<file path="src/rtl/ex_muldiv_pkg.sv">
// Shared types and constants for the EX-stage M-extension multiply/divide unit.
package ex_muldiv_pkg;

  localparam int unsigned XLEN  = 32;
  localparam int unsigned CNT_W = 5;
  localparam logic [6:0]  FUNCT7_MULDIV = 7'b0000001;

  typedef enum logic [2:0] {
    OP_MUL    = 3'b000,
    OP_MULH   = 3'b001,
    OP_MULHSU = 3'b010,
    OP_MULHU  = 3'b011,
    OP_DIV    = 3'b100,
    OP_DIVU   = 3'b101,
    OP_REM    = 3'b110,
    OP_REMU   = 3'b111
  } muldiv_op_e;

  typedef enum logic [1:0] {
    IDLE = 2'd0,
    BUSY = 2'd1,
    DONE = 2'd2
  } state_e;

  // Two's-complement negate when neg is set (magnitude extraction and sign fix-up).
  function automatic logic [XLEN-1:0] neg_fix(input logic [XLEN-1:0] v, input logic neg);
    return neg ? XLEN'(-v) : v;
  endfunction

endpackage

</file>
<file path="src/rtl/ex_muldiv_div.sv">
// Iterative restoring divider on unsigned magnitudes, one quotient bit per step.
// Exposes the post-step quotient/remainder so the parent can register the final value.
module ex_muldiv_div
  import ex_muldiv_pkg::*;
(
  input  logic            clk,
  input  logic            rst,
  input  logic            load,
  input  logic            step,
  input  logic [XLEN-1:0] dividend,
  input  logic [XLEN-1:0] divisor,
  output logic [XLEN-1:0] quo_nxt,
  output logic [XLEN-1:0] rem_nxt
);

  logic [XLEN-1:0] quo;
  logic [XLEN-1:0] rem;
  logic [XLEN-1:0] dvs;
  logic [XLEN:0]   shifted;
  logic [XLEN:0]   diff;

  // quo doubles as the dividend shift register; its MSB feeds the partial remainder.
  always_comb begin
    shifted = {rem, quo[XLEN-1]};
    diff    = shifted - {1'b0, dvs};
    if (diff[XLEN]) begin
      rem_nxt = shifted[XLEN-1:0];
      quo_nxt = {quo[XLEN-2:0], 1'b0};
    end else begin
      rem_nxt = diff[XLEN-1:0];
      quo_nxt = {quo[XLEN-2:0], 1'b1};
    end
  end

  always_ff @(posedge clk or posedge rst) begin
    if (rst) begin
      quo <= '0;
      rem <= '0;
      dvs <= '0;
    end else if (load) begin
      quo <= dividend;
      rem <= '0;
      dvs <= divisor;
    end else if (step) begin
      quo <= quo_nxt;
      rem <= rem_nxt;
    end
  end

endmodule

</file>
<file path="src/rtl/ex_muldiv.sv">
// EX-stage RV32M multiply/divide unit: 32-cycle shift-add multiplier plus FSM.
// Division hardware is present only when EX_MULDIV_DIV_EN is defined.
module ex_muldiv
  import ex_muldiv_pkg::*;
(
  input  logic            clk,
  input  logic            rst,
  input  logic            start,
  input  logic [2:0]      funct3_e,
  input  logic [XLEN-1:0] rs1_val,
  input  logic [XLEN-1:0] rs2_val,
  input  logic            flush,
  output logic            stall,
  output logic            done,
  output logic [XLEN-1:0] result
);

  state_e            state;
  logic [CNT_W-1:0]  count;
  logic [2:0]        op;
  logic              neg;
  logic [XLEN-1:0]   mcand;
  logic [2*XLEN-1:0] prod;

  logic              sgn_a, sgn_b, sa, sb, neg_in;
  logic [XLEN-1:0]   mag_a, mag_b;
  logic [XLEN:0]     mul_sum;
  logic [2*XLEN-1:0] prod_nxt, prod_fix;
  logic [XLEN-1:0]   mul_res, div_res, fin_res;
  logic              special;
  logic [XLEN-1:0]   special_res;

  // Operand sign decode and magnitudes at capture time.
  always_comb begin
    sgn_a  = (funct3_e != OP_MULHU) && (funct3_e != OP_DIVU) && (funct3_e != OP_REMU);
    sgn_b  = sgn_a && (funct3_e != OP_MULHSU);
    sa     = sgn_a & rs1_val[XLEN-1];
    sb     = sgn_b & rs2_val[XLEN-1];
    mag_a  = neg_fix(rs1_val, sa);
    mag_b  = neg_fix(rs2_val, sb);
    neg_in = (funct3_e == OP_REM) ? sa : (sa ^ sb);
  end

  // One shift-add step; prod holds {partial high, remaining multiplier bits}.
  always_comb begin
    mul_sum  = {1'b0, prod[2*XLEN-1:XLEN]} + (prod[0] ? {1'b0, mcand} : {(XLEN+1){1'b0}});
    prod_nxt = {mul_sum, prod[XLEN-1:1]};
    prod_fix = neg ? (2*XLEN)'(-prod_nxt) : prod_nxt;
    mul_res  = (op == OP_MUL) ? prod_fix[XLEN-1:0] : prod_fix[2*XLEN-1:XLEN];
    fin_res  = op[2] ? div_res : mul_res;
  end

`ifdef EX_MULDIV_DIV_EN
  logic            div_load, div_step, div_zero, div_ovf;
  logic [XLEN-1:0] quo_nxt, rem_nxt;

  assign div_load = (state == IDLE) & start & ~flush & funct3_e[2] & ~special;
  assign div_step = (state == BUSY) & ~flush & op[2];

  ex_muldiv_div u_div (
    .clk      (clk),
    .rst      (rst),
    .load     (div_load),
    .step     (div_step),
    .dividend (mag_a),
    .divisor  (mag_b),
    .quo_nxt  (quo_nxt),
    .rem_nxt  (rem_nxt)
  );

  assign div_res = op[1] ? neg_fix(rem_nxt, neg) : neg_fix(quo_nxt, neg);

  // Divide-by-zero and signed overflow bypass the iteration entirely.
  always_comb begin
    div_zero = (rs2_val == '0);
    div_ovf  = ~funct3_e[0] & (rs1_val == 32'h8000_0000) & (rs2_val == 32'hFFFF_FFFF);
    special  = funct3_e[2] & (div_zero | div_ovf);
    if (div_zero) special_res = funct3_e[1] ? rs1_val : 32'hFFFF_FFFF;
    else          special_res = funct3_e[1] ? 32'h0000_0000 : 32'h8000_0000;
  end
`else
  assign div_res     = '0;
  assign special     = funct3_e[2];
  assign special_res = '0;
`endif

  assign stall = ~rst & (((state == IDLE) & start & ~flush) | (state == BUSY));

  always_ff @(posedge clk or posedge rst) begin
    if (rst) begin
      state  <= IDLE;
      count  <= '0;
      op     <= '0;
      neg    <= 1'b0;
      mcand  <= '0;
      prod   <= '0;
      done   <= 1'b0;
      result <= '0;
    end else begin
      done   <= 1'b0;
      result <= '0;
      if (flush) begin
        state <= IDLE;
      end else begin
        case (state)
          IDLE: if (start) begin
            op    <= funct3_e;
            neg   <= neg_in;
            mcand <= mag_a;
            prod  <= {{XLEN{1'b0}}, mag_b};
            count <= '0;
            if (special) begin
              state  <= DONE;
              done   <= 1'b1;
              result <= special_res;
            end else begin
              state <= BUSY;
            end
          end
          BUSY: begin
            prod  <= prod_nxt;
            count <= count + CNT_W'(1);
            if (count == CNT_W'(XLEN-1)) begin
              state  <= DONE;
              done   <= 1'b1;
              result <= fin_res;
            end
          end
          default: state <= IDLE;
        endcase
      end
    end
  end

endmodule

</file>
<file path="config.mk">
export PLATFORM = ihp-sg13g2
export DESIGN_NAME = ex_muldiv
export DESIGN_NICKNAME = d
export VERILOG_FILES = /design/src/rtl/ex_muldiv_pkg.sv /design/src/rtl/ex_muldiv_div.sv /design/src/rtl/ex_muldiv.sv
export SDC_FILE = /design/constraint.sdc
export NUM_CORES = 1
export LEC_CHECK = 0
export BUFFER_PORTS_ARGS = -buffer_cell sg13g2_buf_4
export CAP_MARGIN = 20
export CORE_ASPECT_RATIO = 0.5
export CORE_MARGIN = 24
export CORE_UTILIZATION = 46
export CTS_CLUSTER_SIZE = 6
export DETAILED_ROUTE_END_ITERATION = 12
export GPL_ROUTABILITY_DRIVEN = 0
export MAX_ROUTING_LAYER = Metal4
export PLACE_DENSITY = 0.77
export SLEW_MARGIN = 15
export SYNTH_ARGS = -nofsm -noshare
export SYNTH_HDL_FRONTEND = slang
export SYNTH_HIERARCHICAL = 1
export SYNTH_SLANG_ARGS = --single-unit
</file>
<file path="constraint.sdc">
create_clock -name clk -period 3.3 [get_ports clk]
set_input_delay 0.66 -clock clk [delete_from_list [all_inputs] [get_ports clk]]
set_output_delay 0.66 -clock clk [all_outputs]
set_load 0.01 [all_outputs]
</file>
==> results.env, run 1 <==
CRITICAL_PATH_BUF_INV_COUNT=4
CELL_BY_CELL_LISTING_OF_THE_CRITICAL_PATH='buf_2 > o21ai_1 > and3_1 > a21oi_1 > nand3_1 > a21o_1 > a221oi_1 > buf_2 > mux2_1 > nand2_1 > a22oi_1 > buf_2 > and2_2 > nand4_1 > o21ai_1 > buf_1 > o21ai_1 > xnor2_1 > a21oi_1 > nor2_1'
WIDTH_OF_THE_DIE_UM=340
VIAS=11100
DETAILEDROUTE.FIRSTITERATIONVIOLATIONS=959
NUM-NETS-FINAL=1730
SYNTH.FF_LATCH_COUNT=140
PORT_BUFFERS=104
SYN-INSTANCE-COUNT=1474
CLOCK_SINK_COUNT=140
POST_SYNTH_XOR_AREA_FRACTION_PCT=13.0
NUMBER_OF_GLOBAL_ROUTE_VIAS_BEFORE_REPAIR=10800
CRITPATHMAXFANOUT=5
SYNTH_SIMPLE_GATE_AREA_SHARE_PCT=25.8
INITIAL_UTILIZATION_PCT=48.1
ROUTED_WL_UM=46100
AREA_FRACTION_IN_COMPOUND_GATES_AFTER_SYNTHESIS_PCT=18.7
GRT_ANTENNA_BEFORE_REPAIR=0
SYNTH_WARNINGS=3
CTS_BUFFER_DEPTH=3
TAPS=0
CRIT_REQUIRED_NS=3.46
NETLIST_AREA_UM2=19600
DIEAREA_UM2=66000
SEQCELLAREA_UM2=6860
GRT_OVERALL_USAGE_PCT=12.6
MAXCAPVIOLCOUNT=0
MIN-DELAY-PATH-CLASS='reg -> reg'
REG2REGPATHDEPTH=20
TIMING.CLOCK.SKEW_NS=0.00926
SYN_AVG_CELL_AREA_UM2=13.3
HOLD-WORST-SLACK_NS=0.318
BOUNDARYPINS=105
CTS.HOLD.BUFFERS_ADDED=0
CHIPHEIGHT_UM=194
POWER.TOTAL_mW=7.17
CP-START-KIND='flip-flop'
FINAL_AREA_UM2=23700
POSTPLACECELLAREA_UM2=21200
DETAIL_ROUTE.DRC_VIOLATIONS=0
CP_SLOWEST_STAGE_DELAY_NS=0.26
MOST-COMMON-LAYOUT-CELLS='sg13g2_o21ai_1, sg13g2_nand2_1, sg13g2_buf_1'
DRT_PRE_ANTENNA_ITERS=5
FILLERS=2168
POST_SYNTH_NET_TOTAL=1545
MOST_COMMON_LIBRARY_CELL_IN_THE_LAYOUT_IGNORING_FILL_AND_TAPS='sg13g2_o21ai_1'
CTS.CLK_SLEW.WORST_PATHS_NS=0.02
FIN_UTIL_PCT=58.0
AVGVIACOUNTPERCELL=6.63
DRV_FANOUT=1
CRITICAL_PATH_CLASS='reg -> reg'
CLOCK.FMAX_GHz=0.324
TNS_NS=0
TRITONCTS='built'
WORST_SLEW_PIN_SLEW_NS=0.507
FAILED_CHECKS='fanout limit'
SYNTH.AREA.MUX_SHARE_PCT=0.740
WORST-ENDPOINT-ARRIVAL_NS=3.25
GRT_PASS1_WL_UM=71600
NUMBER_OF_BUFFERS_INSERTED_DURING_CLOCK_TREE_SYNTHESIS=49
FINAL_ANT_VIOL_NETS=0
POWER.DENSITY_CELL_AREA_nW_PER_UM2=303
PROPORTION_OF_LAYOUT_CELLS_WITH_A_DRIVE_SUFFIX_ABOVE_1_PCT=10.8
TIMING.CRITICAL_PATH.DEPTH=20
NUMBER_OF_ANTENNA_DIODES=0
GRT-OVFL-TOTAL=0
CP_SLOWEST_CELL='sg13g2_a221oi_1'
FINAL.MIN_CLOCK_PERIOD_NS=3.09
CLK_ROOT_BUFFER_CELL='sg13g2_buf_16'
SYNTH.YOSYS.SEQ_AREA_SHARE_PCT=35.0
LARGEST_FAMILY_OF_LOGIC_CELLS_BY_SYNTHESIZED_AREA='simple AND/OR/NAND/NOR gates'
WORST_PATH_DOMINANT_CELL_FAMILY='compound AO/OA/AOI/OAI gates'
CORE-AREA_UM2=40800
HTREEDEPTH=5
FINALSETUPVIOLATIONS=0
HOLDPATHSTAGES=2
DRT-WIRELENGTH-PER-CELL_UM=27.6
FINALHOLDVIOLCOUNT=0
CLKLATENCYLATEPIN_NS=0.29
STATUS='finished with violations'
DP_HPWL_UM=35700
YOSYS.CELL_TYPES.COUNT=35
MAX-SLEW-MARGIN-REL_PCT=79.8
GRT_MAX_DEGREE=17
IRDROPWORSTVDD_V=0.00679
STD_CELL_ROWS=37
CELLLEAKAGEPOWER_nW=1240
CRITPATHCAPTURETYPE='flip-flop'
PERIOD_SHARE_PCT=93.5
MULTIINPUTGATEAREA_UM2=11500
AREA.GROWTH.SYNTH_TO_FINAL_PCT=20.7
SLEW_VIOLATIONS=0
-- worst min-delay path: cells and delay by family, from the launching register on --
family / cells / cell delay [ns]
flip-flops: 1 / 0.19
buffers and inverters: 1 / 0.04
AO/OA/AOI/OAI: 1 / 0.06
-- metal layers --
metal / global-route usage (%) / wire length, um / vias up / share of wire, %
Metal5: - / 0 / - / 0
Metal4: 0.557 / 2610 / 0 / 5.7
Metal3: 14.2 / 20200 / 500 / 44
Metal2: 22.5 / 23300 / 5063 / 51
Metal1: - / - / 5496 / -
-- worst paths after layout --
| path | to | startpoint | slack [ns] |
|---|---|---|---|
| max | result[29] | prod[0] | 0.21 |
| min in group asynchronous | prod[63] | rst | 0.84 |
| max in group asynchronous | mcand[14] | rst | 1.68 |
| min reg2reg | mcand[31] | mcand[31] | 0.32 |
| min | mcand[31] | mcand[31] | 0.32 |
| max reg2reg | result[29] | prod[0] | 0.21 |
-- Yosys cell counts --
master | n | area (um^2)
sg13g2_o21ai_1 | 207 | 1880
sg13g2_nand2_1 | 196 | 1420
sg13g2_dfrbpq_1 | 140 | 6860
sg13g2_buf_1 | 134 | 973
sg13g2_nor2_1 | 125 | 907
sg13g2_xnor2_1 | 108 | 1570
sg13g2_a21oi_1 | 77 | 699
sg13g2_xor2_1 | 68 | 987
sg13g2_a22oi_1 | 59 | 640
sg13g2_nor3_1 | 53 | 481
sg13g2_inv_1 | 46 | 250
sg13g2_nand2b_1 | 30 | 272
sg13g2_nand3_1 | 30 | 272
sg13g2_and2_1 | 26 | 236
sg13g2_nor4_1 | 20 | 218
sg13g2_a21o_1 | 18 | 229
sg13g2_nor2b_1 | 17 | 154
sg13g2_or3_1 | 16 | 203
sg13g2_a221oi_1 | 15 | 218
sg13g2_or2_1 | 15 | 136
sg13g2_nand4_1 | 13 | 142
sg13g2_and3_1 | 11 | 140
sg13g2_nand3b_1 | 9 | 114
sg13g2_buf_2 | 8 | 72.6
sg13g2_mux2_1 | 8 | 145
sg13g2_and4_1 | 6 | 87.1
sg13g2_nor4_2 | 6 | 131
sg13g2_or4_1 | 6 | 87.1
sg13g2_and2_2 | 1 | 10.9
sg13g2_and3_2 | 1 | 12.7
sg13g2_buf_4 | 1 | 14.5
sg13g2_buf_8 | 1 | 23.6
sg13g2_inv_2 | 1 | 7.26
sg13g2_nor2_2 | 1 | 10.9
sg13g2_nor3_2 | 1 | 16.3
-- cell families (layout without fill, tap and decap cells) --
kind of cell / count (synthesis) / in the layout
xor+xnor: 176 / 176
compound gates: 376 / 376
flops: 140 / 140
buf+inv: 191 / 386
simple gates: 583 / 583
mux: 8 / 8
-- registers in the layout, summed over array words and instances (netlist names) --
signal  flops
op          3
mcand      32
state       2
done        1
prod       64
count       5
result     32
neg         1
-- layout make-up --
type | count | area share (%)
clock inverter | 12 | 0.276
clock buffer | 49 | 9.39
sequential | 140 | 29.0
multi-input combinational | 1143 | 48.4
inverter | 47 | 1.09
timing repair buffer | 278 | 11.9
-- timing repair --
item | in CTS | in global routing
endpoints found under the hold margin | 0 | 0
setup buffers | 0 | 11
gates resized for setup | 0 | 6
setup endpoints to repair | 0 | 13
-- where the power goes --
group / internal, mW / switching, mW / total, mW
clock: 2.16 / 0.767 / 2.93
sequential: 2.59 / 0.230 / 2.82
combinational: 0.576 / 0.847 / 1.42
total: 5.33 / 1.84 / 7.17
-- stage by stage --
step                      worst slack (ns)  cells
after CTS                           0.0588   1658
after global placement              0.0884   1597
final                                0.214   1669
after global routing              -0.00458   1669
after detailed placement         -0.000294   1597
after floorplan                     0.0429   1474
Power figures use the tool's default switching activity.
==> run 2: changes to the inputs <==
- RECOVER_POWER: unset -> 25
==> run 2 against run 1 <==
  * The run still ends with fanout limit unresolved
  * Sequential power about the same
  * Via count decreased by 0.42%
  * Sequential share of layout area increased by 0.071 points
  * Critical path depth unchanged
  * Clock skew about the same
  * Global-route usage unchanged
  * Die area unchanged
  * Clock-buffer cell count unchanged
  * Worst hold slack about the same
  * Register-to-register slack about the same
  * Flip-flop and latch count unchanged
  * Setup slack got worse by 0.012 ns
  * Largest cell class unchanged
  * Largest power group unchanged
==> results.env, run 2 (synthesis gave the netlist of run 1 again) <==
HTREEDEPTH=5  # unchanged
DRT-WIRELENGTH-PER-CELL_UM=27.7  # about the same
NUMBER_OF_GLOBAL_ROUTE_VIAS_BEFORE_REPAIR=10800  # unchanged
CRITPATHMAXFANOUT=5  # unchanged
NUMBER_OF_ANTENNA_DIODES=0  # unchanged
WORST_SLEW_PIN_SLEW_NS=0.514  # +0.00681 ns
NUMBER_OF_BUFFERS_INSERTED_DURING_CLOCK_TREE_SYNTHESIS=49  # unchanged
FINAL.MIN_CLOCK_PERIOD_NS=3.10  # +0.0122 ns
POWER.DENSITY_CELL_AREA_nW_PER_UM2=304  # +0.26%
REGTOREGENDPOINT='result[29]'
LARGEST_REGISTER='prod'
TAPS=0  # unchanged
LARGEST_REGISTER_FFS=64  # unchanged
CLKLATENCYLATEPIN_NS=0.29  # about the same
DRT_PRE_ANTENNA_ITERS=5  # unchanged
CORE-AREA_UM2=40800  # unchanged
CLOCK.FMAX_GHz=0.323  # -0.39%
CLOCK_SINK_COUNT=140  # unchanged
STATUS='finished with violations'
HOLD-WORST-SLACK_NS=0.318  # +0.000280 ns
FINALSETUPVIOLATIONS=0  # unchanged
WORST-ENDPOINT-ARRIVAL_NS=3.26  # about the same
BOUNDARYPINS=105  # unchanged
CRITPATHLAUNCH='prod[0]'
REG2REG_FROM='prod[0]'
TRITONCTS='built'
MOST_COMMON_LIBRARY_CELL_IN_THE_LAYOUT_IGNORING_FILL_AND_TAPS='sg13g2_o21ai_1'
CRITICAL_PATH_CLASS='reg -> reg'
CHIPHEIGHT_UM=194  # unchanged
PORT_BUFFERS=104  # unchanged
PERIOD_SHARE_PCT=93.9  # +0.37 points
CTS.CLK_SLEW.WORST_PATHS_NS=0.02  # about the same
MAX-SLEW-MARGIN-REL_PCT=79.5  # -0.27 points
R2R_SLACK_NS=0.20  # about the same
GRT_ANTENNA_BEFORE_REPAIR=0  # unchanged
GRT-OVFL-TOTAL=0  # unchanged
MAXCAPVIOLCOUNT=0  # unchanged
FINAL_ANT_VIOL_NETS=0  # unchanged
GRT_MAX_DEGREE=17  # unchanged
CRITPATHCAPTURETYPE='flip-flop'
CTS.HOLD.BUFFERS_ADDED=0  # unchanged
TIMING.CLOCK.SKEW_NS=0.00921  # -0.0000507 ns
POWER.TOTAL_mW=7.17  # about the same
HOLDPATHSTAGES=2  # unchanged
FAILED_CHECKS='fanout limit'
ENDPOINT='result[29]'
FILLERS=2172  # +0.18%
STD_CELL_ROWS=37  # unchanged
DP_HPWL_UM=35700  # unchanged
DIEAREA_UM2=66000  # unchanged
IRDROPWORSTVDD_V=0.00679  # about the same
FINALHOLDVIOLCOUNT=0  # unchanged
AREA.GROWTH.SYNTH_TO_FINAL_PCT=20.4
CELLLEAKAGEPOWER_nW=1240  # about the same
ROUTED_WL_UM=46200  # about the same
GRT_PASS1_WL_UM=71600  # unchanged
AVGVIACOUNTPERCELL=6.60  # -0.42%
MOST-COMMON-LAYOUT-CELLS='sg13g2_o21ai_1, sg13g2_nand2_1, sg13g2_buf_1'
DRV_FANOUT=1  # unchanged
MULTIINPUTGATEAREA_UM2=11500  # unchanged
CTS_BUFFER_DEPTH=3  # unchanged
SLEW_VIOLATIONS=0  # unchanged
CP-START-KIND='flip-flop'
POSTPLACECELLAREA_UM2=21200  # unchanged
VIAS=11000  # -0.42%
DETAILEDROUTE.FIRSTITERATIONVIOLATIONS=940  # -2.0%
FINAL_AREA_UM2=23600  # -0.24%
NUM-NETS-FINAL=1730  # unchanged
GRT_OVERALL_USAGE_PCT=12.6  # unchanged
REG2REGPATHDEPTH=20  # unchanged
PROPORTION_OF_LAYOUT_CELLS_WITH_A_DRIVE_SUFFIX_ABOVE_1_PCT=10.0  # -0.78 points
CLK_ROOT_BUFFER_CELL='sg13g2_buf_16'
INITIAL_UTILIZATION_PCT=48.1  # unchanged
DETAIL_ROUTE.DRC_VIOLATIONS=0  # unchanged
TNS_NS=0  # unchanged
REG.LARGEST.LIST='prod (64), mcand (32), result (32)'
MIN-DELAY-PATH-CLASS='reg -> reg'
WIDTH_OF_THE_DIE_UM=340  # unchanged
SEQCELLAREA_UM2=6860  # unchanged
CRIT_REQUIRED_NS=3.46  # about the same
==> run 2: changes by cell type in the layout (fill, tap and decap cells not counted) <==
cell,before,now
sg13g2_buf_1,164,172
sg13g2_buf_4,107,94
sg13g2_dlygate4sd2_1,0,5
==> run 2: worst min path at each step <==
stage	end	startpoint	slack [ns]
2_1_floorplan	count[2]	count[2]	0.28
3_3_place_gp	count[2]	count[2]	0.30
3_5_place_dp	mcand[31]	mcand[31]	0.31
4_1_cts	mcand[31]	mcand[31]	0.32
5_1_grt	mcand[31]	mcand[31]	0.33
6_report	mcand[31]	mcand[31]	0.32
==> run 2: critical path, cell delays in order (launching register included) <==
cell and delay [ns]:
sg13g2_dfrbpq_1 0.24, sg13g2_buf_2 0.14, sg13g2_o21ai_1 0.06, sg13g2_and3_1 0.11
sg13g2_a21oi_1 0.17, sg13g2_nand3_1 0.25, sg13g2_a21o_1 0.19, sg13g2_a221oi_1 0.26
sg13g2_buf_2 0.16, sg13g2_mux2_1 0.11, sg13g2_nand2_1 0.05, sg13g2_a22oi_1 0.08
sg13g2_buf_2 0.13, sg13g2_and2_2 0.14, sg13g2_nand4_1 0.17, sg13g2_o21ai_1 0.17
sg13g2_buf_1 0.14, sg13g2_o21ai_1 0.07, sg13g2_xnor2_1 0.11, sg13g2_a21oi_1 0.14
sg13g2_nor2_1 0.06
==> run 2: layout make-up <==
class / count / share of cell area [%]
clock buffer: 49 / 9.41
multi-input combinational: 1143 / 48.6
inverter: 47 / 1.09
timing repair buffer: 278 / 11.6
clock inverter: 12 / 0.277
sequential: 140 / 29.0
==> run 2: report_power, final <==
part,switching [mW],total [mW],internal (mW)
clock network,0.770,2.93,2.16
registers,0.229,2.82,2.59
logic,0.847,1.42,0.576
total,1.85,7.17,5.33
==> run 2: routing by layer <==
metal	GRT usage (%)	wire length, um
Metal5	-	0
Metal3	14.2	20200
Metal2	22.5	23400
Metal4	0.557	2560
==> run 2: per-stage QoR <==
stage                     instances  worst slack [ns]  utilization [%]
final                          1669             0.202             57.9
after global routing           1669          -0.00458             57.9
after CTS                      1658            0.0588             57.6
after detailed placement       1597         -0.000294             52.0
after global placement         1597            0.0884             52.0
after floorplan                1474            0.0429                -
==> run 2: timing repair <==
item	in CTS	in global routing
endpoints found under the setup margin	0	13
setup buffers	0	11
resized for setup	0	6
